[config.mk]
export PLATFORM = ihp-sg13g2
export DESIGN_NAME = i2c_register_access_flat
export DESIGN_NICKNAME = d
export VERILOG_FILES = /design/src/rtl/i2c_pkg.sv /design/src/rtl/i2c_register_access_if.sv /design/src/rtl/i2c_register_access.sv /design/src/flat_wrapper.sv
export SDC_FILE = /design/constraint.sdc
export NUM_CORES = 1
export LEC_CHECK = 0
export BUFFER_PORTS_ARGS = -buffer_cell sg13g2_buf_2
export CAP_MARGIN = 20
export CELL_PAD_IN_SITES_DETAIL_PLACEMENT = 0
export CELL_PAD_IN_SITES_GLOBAL_PLACEMENT = 1
export CORE_ASPECT_RATIO = 0.75
export CORE_UTILIZATION = 35
export CTS_BUF_LIST = sg13g2_buf_8 sg13g2_buf_16
export DETAILED_ROUTE_END_ITERATION = 6
export PLACE_DENSITY_LB_ADDON = 0.15
export SYNTH_ARGS = -nofsm -noshare
export SYNTH_HDL_FRONTEND = slang
export SYNTH_SLANG_ARGS = --single-unit
export TNS_END_PERCENT = 5
[constraint.sdc]
create_clock -name ipClk -period 1.31 [get_ports ipClk]
set_input_delay 0.262 -clock ipClk [delete_from_list [all_inputs] [get_ports ipClk]]
set_output_delay 0.262 -clock ipClk [all_outputs]
set_load 0.01 [all_outputs]
[src/rtl/i2c_pkg.sv]
// i2c_pkg
//   Shared definitions for the I2C register-access front end: engine command
//   bit positions and encodings, completion status codes and the sequencer
//   state encoding.
package i2c_pkg;

    // Engine command word layout {Start, R_nW, Ack, Stop}
    localparam int unsigned CMD_START_BIT = 3;
    localparam int unsigned CMD_RNW_BIT   = 2;
    localparam int unsigned CMD_ACK_BIT   = 1;
    localparam int unsigned CMD_STOP_BIT  = 0;

    localparam logic [3:0] CMD_START_WR       = 4'b1000;
    localparam logic [3:0] CMD_DATA           = 4'b0000;
    localparam logic [3:0] CMD_DATA_STOP      = 4'b0001;
    localparam logic [3:0] CMD_READ_NACK_STOP = 4'b0101;
    localparam logic [3:0] CMD_NONE           = 4'b0000;

    localparam logic [7:0] TX_IDLE = 8'hFF;

    typedef enum logic [1:0] {
        ST_OK        = 2'b00,
        ST_ADDR_NACK = 2'b01,
        ST_DATA_NACK = 2'b10,
        ST_TIMEOUT   = 2'b11
    } status_e;

    typedef enum logic [2:0] {
        sIdle,
        sLoad,
        sWaitBusy,
        sWaitDone,
        sCheck,
        sDone
    } state_e;

endpackage

[src/rtl/i2c_register_access_if.sv]
// i2c_register_access_if
//   Groups the request/response handshake (user side) and the byte-engine
//   handshake (engine side) of i2c_register_access.
//   slave  : used by i2c_register_access
//   master : used by whatever drives requests and models the engine
//   User side  : ipValid, opReady, ipWrite, ipDevice, ipRegister, ipWrData,
//                opDone, opStatus, opRdData
//   Engine side: opTxData, opCommand, opGo, ipBusy, ipError, ipRxData
interface i2c_register_access_if;

    logic       ipValid;
    logic       opReady;
    logic       ipWrite;
    logic [6:0] ipDevice;
    logic [7:0] ipRegister;
    logic [7:0] ipWrData;
    logic       opDone;
    logic [1:0] opStatus;
    logic [7:0] opRdData;

    logic [7:0] opTxData;
    logic [3:0] opCommand;
    logic       opGo;
    logic       ipBusy;
    logic       ipError;
    logic [7:0] ipRxData;

    modport slave (
        input  ipValid, ipWrite, ipDevice, ipRegister, ipWrData,
        input  ipBusy, ipError, ipRxData,
        output opReady, opDone, opStatus, opRdData,
        output opTxData, opCommand, opGo
    );

    modport master (
        output ipValid, ipWrite, ipDevice, ipRegister, ipWrData,
        output ipBusy, ipError, ipRxData,
        input  opReady, opDone, opStatus, opRdData,
        input  opTxData, opCommand, opGo
    );

endinterface

[src/rtl/i2c_register_access.sv]
// i2c_register_access
//   Turns one register request into the 3-byte write or 4-byte read sequence
//   for the I2C byte engine, runs the per-byte Go/Busy 4-phase handshake,
//   and reports completion with a status code and (for reads) the data byte.
//   Ports:
//     ipClk     clock
//     ipnReset  asynchronous active-low reset
//     bus       i2c_register_access_if.slave (user request + engine handshake)
//   Parameter:
//     Timeout_Cycles  max cycles spent waiting on one byte before abort
module i2c_register_access
    import i2c_pkg::*;
#(
    parameter int unsigned Timeout_Cycles = 1_000_000
) (
    input logic                   ipClk,
    input logic                   ipnReset,
    i2c_register_access_if.slave  bus
);

    localparam int unsigned TMO_W = (Timeout_Cycles > 1) ? $clog2(Timeout_Cycles) : 1;
    localparam logic [TMO_W-1:0] TMO_LAST = TMO_W'(Timeout_Cycles - 1);

    state_e           state_q, state_d;
    logic [1:0]       idx_q, idx_d;
    logic [TMO_W-1:0] tmo_q, tmo_d;
    status_e          status_q, status_d;
    logic [7:0]       rd_q, rd_d;

    // Latched request
    logic             wr_q, wr_d;
    logic [6:0]       dev_q, dev_d;
    logic [7:0]       reg_q, reg_d;
    logic [7:0]       wdat_q, wdat_d;

    logic [7:0]       tx_byte;
    logic [3:0]       tx_cmd;
    logic [1:0]       last_idx;
    logic             byte_written;
    logic             go;
    logic             done;
    logic             in_xfer;

    // Byte sequencing table, indexed by the current byte number
    always_comb begin
        tx_byte = TX_IDLE;
        tx_cmd  = CMD_READ_NACK_STOP;
        case (idx_q)
            2'd0: begin
                tx_byte = {dev_q, 1'b0};
                tx_cmd  = CMD_START_WR;
            end
            2'd1: begin
                tx_byte = reg_q;
                tx_cmd  = CMD_DATA;
            end
            2'd2: begin
                if (wr_q) begin
                    tx_byte = wdat_q;
                    tx_cmd  = CMD_DATA_STOP;
                end else begin
                    tx_byte = {dev_q, 1'b1};
                    tx_cmd  = CMD_START_WR;
                end
            end
            default: begin
                tx_byte = TX_IDLE;
                tx_cmd  = CMD_READ_NACK_STOP;
            end
        endcase
    end

    assign last_idx     = wr_q ? 2'd2 : 2'd3;
    // The final read byte is received, so an engine error there is not a NACK
    assign byte_written = wr_q || (idx_q != 2'd3);

    always_comb begin
        state_d  = state_q;
        idx_d    = idx_q;
        tmo_d    = tmo_q;
        status_d = status_q;
        rd_d     = rd_q;
        wr_d     = wr_q;
        dev_d    = dev_q;
        reg_d    = reg_q;
        wdat_d   = wdat_q;
        go       = 1'b0;
        done     = 1'b0;

        case (state_q)
            sIdle: begin
                if (bus.ipValid) begin
                    wr_d    = bus.ipWrite;
                    dev_d   = bus.ipDevice;
                    reg_d   = bus.ipRegister;
                    wdat_d  = bus.ipWrData;
                    idx_d   = 2'd0;
                    state_d = sLoad;
                end
            end
            sLoad: begin
                go      = 1'b1;
                tmo_d   = '0;
                state_d = sWaitBusy;
            end
            sWaitBusy: begin
                if (tmo_q == TMO_LAST) begin
                    status_d = ST_TIMEOUT;
                    state_d  = sDone;
                end else begin
                    go    = 1'b1;
                    tmo_d = tmo_q + 1'b1;
                    if (bus.ipBusy) begin
                        state_d = sWaitDone;
                    end
                end
            end
            sWaitDone: begin
                if (tmo_q == TMO_LAST) begin
                    status_d = ST_TIMEOUT;
                    state_d  = sDone;
                end else begin
                    tmo_d = tmo_q + 1'b1;
                    if (!bus.ipBusy) begin
                        state_d = sCheck;
                    end
                end
            end
            sCheck: begin
                if (bus.ipError && byte_written) begin
                    // Byte 2 is the data byte on a write but the repeated
                    // device address on a read
                    if (idx_q == 2'd0 || (idx_q == 2'd2 && !wr_q)) begin
                        status_d = ST_ADDR_NACK;
                    end else begin
                        status_d = ST_DATA_NACK;
                    end
                    state_d = sDone;
                end else if (idx_q == last_idx) begin
                    status_d = ST_OK;
                    if (!wr_q) begin
                        rd_d = bus.ipRxData;
                    end
                    state_d = sDone;
                end else begin
                    idx_d   = idx_q + 2'd1;
                    state_d = sLoad;
                end
            end
            sDone: begin
                done    = 1'b1;
                state_d = sIdle;
            end
            default: begin
                state_d = sIdle;
            end
        endcase
    end

    always_ff @(posedge ipClk or negedge ipnReset) begin
        if (!ipnReset) begin
            state_q  <= sIdle;
            idx_q    <= '0;
            tmo_q    <= '0;
            status_q <= ST_OK;
            rd_q     <= '0;
            wr_q     <= 1'b0;
            dev_q    <= '0;
            reg_q    <= '0;
            wdat_q   <= '0;
        end else begin
            state_q  <= state_d;
            idx_q    <= idx_d;
            tmo_q    <= tmo_d;
            status_q <= status_d;
            rd_q     <= rd_d;
            wr_q     <= wr_d;
            dev_q    <= dev_d;
            reg_q    <= reg_d;
            wdat_q   <= wdat_d;
        end
    end

    // TxData/Command derive from latched registers only, so they stay
    // stable from sLoad through sCheck
    assign in_xfer = (state_q == sLoad) || (state_q == sWaitBusy) ||
                     (state_q == sWaitDone) || (state_q == sCheck);

    assign bus.opReady   = (state_q == sIdle);
    assign bus.opDone    = done;
    assign bus.opStatus  = status_q;
    assign bus.opRdData  = rd_q;
    assign bus.opGo      = go;
    assign bus.opTxData  = in_xfer ? tx_byte : TX_IDLE;
    assign bus.opCommand = in_xfer ? tx_cmd : CMD_NONE;

endmodule

[src/flat_wrapper.sv]
// flat-port wrapper written by rule: the top's interface ports become plain ports
module i2c_register_access_flat import i2c_pkg::*;
#(
    parameter int unsigned Timeout_Cycles = 1_000_000
)
  (ipClk, ipnReset, bus_ipValid, bus_ipWrite, bus_ipDevice, bus_ipRegister, bus_ipWrData, bus_ipBusy, bus_ipError, bus_ipRxData, bus_opReady, bus_opDone, bus_opStatus, bus_opRdData, bus_opTxData, bus_opCommand, bus_opGo);
  i2c_register_access_if bus_i ();
  input logic ipClk;
  input logic ipnReset;
  input wire logic [$bits(bus_i.ipValid)-1:0] bus_ipValid;
  input wire logic [$bits(bus_i.ipWrite)-1:0] bus_ipWrite;
  input wire logic [$bits(bus_i.ipDevice)-1:0] bus_ipDevice;
  input wire logic [$bits(bus_i.ipRegister)-1:0] bus_ipRegister;
  input wire logic [$bits(bus_i.ipWrData)-1:0] bus_ipWrData;
  input wire logic [$bits(bus_i.ipBusy)-1:0] bus_ipBusy;
  input wire logic [$bits(bus_i.ipError)-1:0] bus_ipError;
  input wire logic [$bits(bus_i.ipRxData)-1:0] bus_ipRxData;
  output wire logic [$bits(bus_i.opReady)-1:0] bus_opReady;
  output wire logic [$bits(bus_i.opDone)-1:0] bus_opDone;
  output wire logic [$bits(bus_i.opStatus)-1:0] bus_opStatus;
  output wire logic [$bits(bus_i.opRdData)-1:0] bus_opRdData;
  output wire logic [$bits(bus_i.opTxData)-1:0] bus_opTxData;
  output wire logic [$bits(bus_i.opCommand)-1:0] bus_opCommand;
  output wire logic [$bits(bus_i.opGo)-1:0] bus_opGo;
  assign bus_i.ipValid = bus_ipValid;
  assign bus_i.ipWrite = bus_ipWrite;
  assign bus_i.ipDevice = bus_ipDevice;
  assign bus_i.ipRegister = bus_ipRegister;
  assign bus_i.ipWrData = bus_ipWrData;
  assign bus_i.ipBusy = bus_ipBusy;
  assign bus_i.ipError = bus_ipError;
  assign bus_i.ipRxData = bus_ipRxData;
  assign bus_opReady = bus_i.opReady;
  assign bus_opDone = bus_i.opDone;
  assign bus_opStatus = bus_i.opStatus;
  assign bus_opRdData = bus_i.opRdData;
  assign bus_opTxData = bus_i.opTxData;
  assign bus_opCommand = bus_i.opCommand;
  assign bus_opGo = bus_i.opGo;
  i2c_register_access #(.Timeout_Cycles(Timeout_Cycles)) u_core (.ipClk(ipClk), .ipnReset(ipnReset), .bus(bus_i));
endmodule
==> results of run 1 <==
## layout by cell type, fill, tap and decap left out, types with 3 or more instances in the layout
cell type,count
nand2b_1,15
xor2_1,7
buf_4,4
nand2_2,3
o21ai_1,32
buf_2,82
and4_1,4
or2_1,5
and2_1,8
nor2_1,19
a21oi_2,3
buf_16,16
a22oi_1,8
nand3_1,12
or3_1,9
nor2b_1,5
nand4_1,8
mux2_1,34
dfrbpq_2,13
dfrbpq_1,46
nand2_1,17
buf_8,4
nor4_2,3
nor2_2,5
nor3_1,11
buf_1,60
a21oi_1,19
inv_1,15
## flip-flops by register name, summed over array words and instances (netlist names), 2 cells and up
signal,cells
u_core.state_q,3
u_core.bus.opRdData,8
u_core.wdat_q,8
u_core.tmo_q,20
u_core.idx_q,2
u_core.dev_q,7
u_core.reg_q,8
u_core.bus.opStatus,2
## worst max-delay path, cell delays in order, from the launching register on
cell      delay [ns]
dfrbpq_2        0.18
nor4_2          0.13
nand3_1         0.14
nor4_2          0.18
o21ai_1         0.09
and2_1          0.08
buf_2           0.08
## metrics by stage
stage	power [W]	worst slack, ns
floorplan	0.00451	0.0261
global placement	0.00529	0.000544
detailed placement	0.00529	-0.0589
CTS	0.00794	-0.130
global route	0.00833	-0.222
finish	0.00793	-0.127
## cell families after synthesis
kind of cell | count (synthesis) | synth area share [%]
xor+xnor | 9 | 2.30
flops | 59 | 50.9
simple gates | 134 | 21.9
other cells | 1 | 0.128
mux | 34 | 10.9
buf+inv | 28 | 3.54
compound gates | 63 | 10.4
## synth_stat cells
| master | instances | share of area [%] |
|---|---|---|
| nand3_1 | 12 | 1.9 |
| nand2b_1 | 15 | 2.4 |
| inv_1 | 11 | 1.1 |
| dfrbpq_1 | 59 | 51 |
| and4_1 | 4 | 1.0 |
| nor3_2 | 1 | 0.29 |
| nand4_1 | 8 | 1.5 |
| nor2b_1 | 6 | 0.96 |
| mux2_1 | 34 | 11 |
| and2_1 | 10 | 1.6 |
| a21oi_1 | 22 | 3.5 |
| or3_1 | 9 | 2.0 |
| tielo | 1 | 0.13 |
| o21ai_1 | 32 | 5.1 |
| xor2_1 | 7 | 1.8 |
| buf_8 | 1 | 0.42 |
| and3_1 | 2 | 0.45 |
| a21o_1 | 1 | 0.22 |
| a22oi_1 | 8 | 1.5 |
| nor2_2 | 1 | 0.19 |
| nor2_1 | 23 | 2.9 |
| nor4_1 | 4 | 0.77 |
| or2_1 | 5 | 0.80 |
| buf_2 | 1 | 0.16 |
| nand2_1 | 20 | 2.6 |
| xnor2_1 | 2 | 0.51 |
| buf_1 | 15 | 1.9 |
| nor3_1 | 12 | 1.9 |
| nand3b_1 | 1 | 0.22 |
| nor4_2 | 1 | 0.38 |
## area by class of cell
class / instances / area (um2)
clock inverter: 5 / 27.2
multi-input combinational: 240 / 2660
sequential: 59 / 2910
timing repair buffer: 149 / 1310
fill: 895 / 7770
inverter: 11 / 61.7
clock buffer: 17 / 749
tie: 1 / 7.26
## final timing paths
kind	endpoint	slack [ns]	cells past startpoint
worst max-delay path	bus_opGo	-0.13	6
worst min-delay path	u_core.wdat_q[1]	0.16	2
worst max register to register	u_core.tmo_q[4]	-0.11	14
worst min register to register	u_core.bus.opStatus[0]	0.29	2
max in group asynchronous	u_core.bus.opRdData[4]	0.67	3
min in group asynchronous	u_core.tmo_q[11]	0.22	1
## per-layer routing
metal   GRT usage [%]  vias up  share of wire [%]
Metal1              -     1507                  -
Metal2           13.8     1250                 47
Metal3           12.2       34                 52
Metal4              0        4               0.87
Metal5              0        -              0.080
## what timing repair did
| item | CTS | global route |
|---|---|---|
| gates cloned | 0 | 0 |
| hold buffers | 0 | 0 |
| setup buffers | 26 | 0 |
| pin swaps | 18 | 9 |
| setup endpoints to repair | 21 | 33 |
| gates resized for setup | 28 | 25 |
## power groups by stage
stage	Combinational [W]	Clock [W]	Sequential, W
finish	0.00202	0.00252	0.00338
floorplan	0.00120	0	0.00331
global route	0.00225	0.00265	0.00344
detailed placement	0.00190	0	0.00339
global placement	0.00190	0	0.00338
CTS	0.00199	0.00257	0.00338
==> metrics.txt, run 1 <==
pins over their fanout limit 1; failing checks fanout limit, setup timing; Max FO, Critical Path 2; DR vias 2,795; Ant. Diodes 0; CP Class reg2out; Max-cap violations 0; average size of a mapped cell 17.3 um2; Die W 182 um; P_int 0.00603 W; First DRT Iteration DRCs 175; worst vdd ir 0.0107 V; Clk Latency, worst-skew pair 0.29 ns; grt ovf 0; DPL Wire Length 9490 um; Layout area overhead 36.0%; Die Span Y 145 um; PwrDens 1030 nW/um2; Final period util 110%; Inserted Clock Buffers 17; DRC viols 0; Metal4 wire length 108 um; core area 15,500 um2; Cell Area, Synth 5680 um2; post-DR vias/cell 5.80; Net Sw Frac 23.9%; I/O Buffers 60; CP startpoint u_core.tmo_q[11]; Starting Density 36.7%; DRT Pass-1 Iters 4; Worst EP arrival 1.18 ns; Yosys reg bits 59; setup TNS -0.827 ns; Pins Over Slew Limit 0; outcome finished, violations left; crit start category flop; largest net degree at the start of global routing 17; fin crit period 1.44 ns; Post-Syn Instances 328; Syn Nets 365; Worst Skew 0.00799 ns; Clock Path Buffers 2; Flop pwr share 42.6%; die area 26,500 um2; initial antenna violation count 0; num rows 28; WL Metal2 5890 um; I/O pin cnt 62; combinational share of power 25.5%; first-pass GRT wire length 19,200 um; CTS root buffer buf_8; cell area after layout 7730 um2; Tapcells 0; WL/cell 25.8 um; final core utilization 49.9%; final setup fails 15; DP Area 6600 um2; GPL Wtd Cong 0.487; vias in the first global route 3,050; clock power share 31.8%; nets@finish 516; post-synthesis sequential area ratio 50.9%; NetSw 0.00190 W; GRT Overall Usage 6.47%; synthesis warning total 1; placed cell count 435; share of layout cells above drive strength 1 28.8%; Final WS setup -0.127 ns; CTS tree done; Min Hold Slack 0.165 ns; htree depth 4; Metal3 Wirelength 6430 um; fin cells 482; Netlist cell types 30; CP required 1.05 ns; RSZ-0062 raised after global routing true; beginning of the worst hold path bus_ipWrData[1]; crit end category output pin; CTS sink cnt 59; Static Leak 539 nW; antenna violation net count after detailed routing 0; reg2reg start u_core.tmo_q[0]; DRT Wirelength 12,400 um; clock transition at the registers of the reported paths 0.03 ns; Final Hold Fails 0; slew at the pin with the worst max-slew slack 0.359 ns; fmax 0.696 GHz; worst min-delay path category in2reg; relative slew slack 85.7%
(Power assumes the default switching activity.)
==> inputs of run 2 (changes only) <==
CTS_BUF_LIST = sg13g2_buf_4 sg13g2_buf_8   (was sg13g2_buf_8 sg13g2_buf_16)
==> metrics.txt, run 2 (synthesis gave the netlist of run 1 again) <==
Tot Pwr 0.00687 W; CTS root buffer buf_8; DP Area 6600 um2; Die W 182 um; num rows 28; crit start category flop; Final WS setup -0.0738 ns; DPL Wire Length 9490 um; largest net degree at the start of global routing 17; Post-Place Worst Slack -0.0589 ns; Min Hold Slack 0.227 ns; fmax 0.723 GHz; grt ovf 0; outcome finished, violations left; Clock Path Buffers 2; slew at the pin with the worst max-slew slack 0.354 ns; Worst Skew 0.00502 ns; CP required 1.05 ns; relative slew slack 85.9%; Starting Density 36.7%; Worst path max stage delay 0.19 ns; failing checks fanout limit, setup timing; Metal4 wire length 181 um; DRT Pass-1 Iters 4; DRC viols 0; Clk Latency, worst-skew pair 0.22 ns; fin crit period 1.38 ns; GRT Overall Usage 6.49%; pins over their fanout limit 1; Static Leak 552 nW; CP Class reg2out; First DRT Iteration DRCs 179; GPL Wtd Cong 0.487; WL/cell 25.9 um; most common cell after layout, fill and taps aside buf_2; I/O pin cnt 62; Max FO, Critical Path 2; first-pass GRT wire length 19,200 um; Layout area overhead 28.9%; Pins Over Slew Limit 0; Worst EP arrival 1.12 ns; Final period util 106%; antenna violation net count after detailed routing 0; cell repeated most along the worst path nor4_2; DRT Wirelength 12,400 um; CTS sink cnt 59; clock transition at the registers of the reported paths 0.03 ns; Inserted Clock Buffers 17; Metal3 Wirelength 6440 um; RSZ-0062 raised after global routing true; Largest register FFs 20; Tapcells 0; initial antenna violation count 0; fin cells 479; crit end category output pin; core area 15,500 um2; worst min-delay path category in2reg; Hold Buf Count CTS 0; CTS tree done; nets@finish 513; Fillers 927; placed cell count 435; cell area after layout 7320 um2; Crit-path slowest cell dfrbpq_1; share of layout cells above drive strength 1 27.1%; PwrDens 938 nW/um2; Max-cap violations 0; die area 26,500 um2; DR vias 2,809; WL Metal2 5800 um; vias in the first global route 3,027; worst vdd ir 0.00802 V; Die Span Y 145 um; I/O Buffers 60; htree depth 4; post-DR vias/cell 5.86; register with the most flip-flops u_core.tmo_q; Ant. Diodes 0; final setup fails 9; Final Hold Fails 0; most frequent cells in the layout buf_2 (81), buf_1 (60), dfrbpq_1 (49); CP Cell Sequence nor4_2, nand3_1, nor4_2, o21ai_1, and2_1, buf_2
==> run 2: cell types whose count changed in the layout (fill, tap and decap cells not counted), sizes merged <==
| cell | previous run | this run |
|---|---|---|
| buf | 166 | 163 |
==> run 2: through the flow <==
step / util [%] / setup TNS (ns)
after floorplan: - / 0
after global placement: 42.6 / 0
after detailed placement: 42.6 / -0.300
after CTS: 46.7 / -0.175
after global routing: 47.3 / -2.18
final: 47.3 / -0.330
==> run 2: repair_timing <==
item / CTS / global route
endpoints found under the hold margin: 0 / 0
endpoints found under the setup margin: 21 / 34
setup buffers: 23 / 0
resized for setup: 16 / 26
pin swaps: 8 / 10
==> run 2: worst max-delay path: cells and delay by family (launching register included) <==
family	cells	cell delay, ns
compound gates	1	0.10
buf+inv	1	0.08
flops	1	0.19
simple gates	4	0.54
==> run 2: cell type report <==
cell class	count	area [um2]	area share [%]
Clock buffer	17	401	5.48
Inverter	11	61.7	0.842
Tie cell	1	7.26	0.0991
Sequential cell	59	2910	39.7
Clock inverter	5	27.2	0.372
Timing Repair Buffer	146	1260	17.2
Multi-Input combinational cell	240	2660	36.3
==> run 2: path summary, 6_finish.rpt <==
path	slack (ns)	end	depth (start not counted)	startpoint
max	-0.07	bus_opGo	6	u_core.tmo_q[12]
min	0.23	u_core.wdat_q[1]	2	bus_ipWrData[1]
max reg2reg	-0.05	u_core.tmo_q[5]	13	u_core.tmo_q[0]
min reg2reg	0.29	u_core.bus.opStatus[0]	2	u_core.bus.opStatus[0]
max in group asynchronous	0.61	u_core.bus.opRdData[4]	3	ipnReset
min in group asynchronous	0.28	u_core.tmo_q[11]	1	ipnReset
==> run 2: routing by layer <==
metal   vias to the layer above  GRT usage (%)  part of all wire, %
Metal1                     1505              -                    -
Metal2                     1268           13.9                   47
Metal3                       36           12.1                   52
Metal4                        0              0                  1.5
Metal5                        -              0                    0
==> run 2: power by group <==
group          switching [W]  internal [W]
clock               0.000545      0.000952
combinational       0.000974       0.00102
sequential          0.000214       0.00316
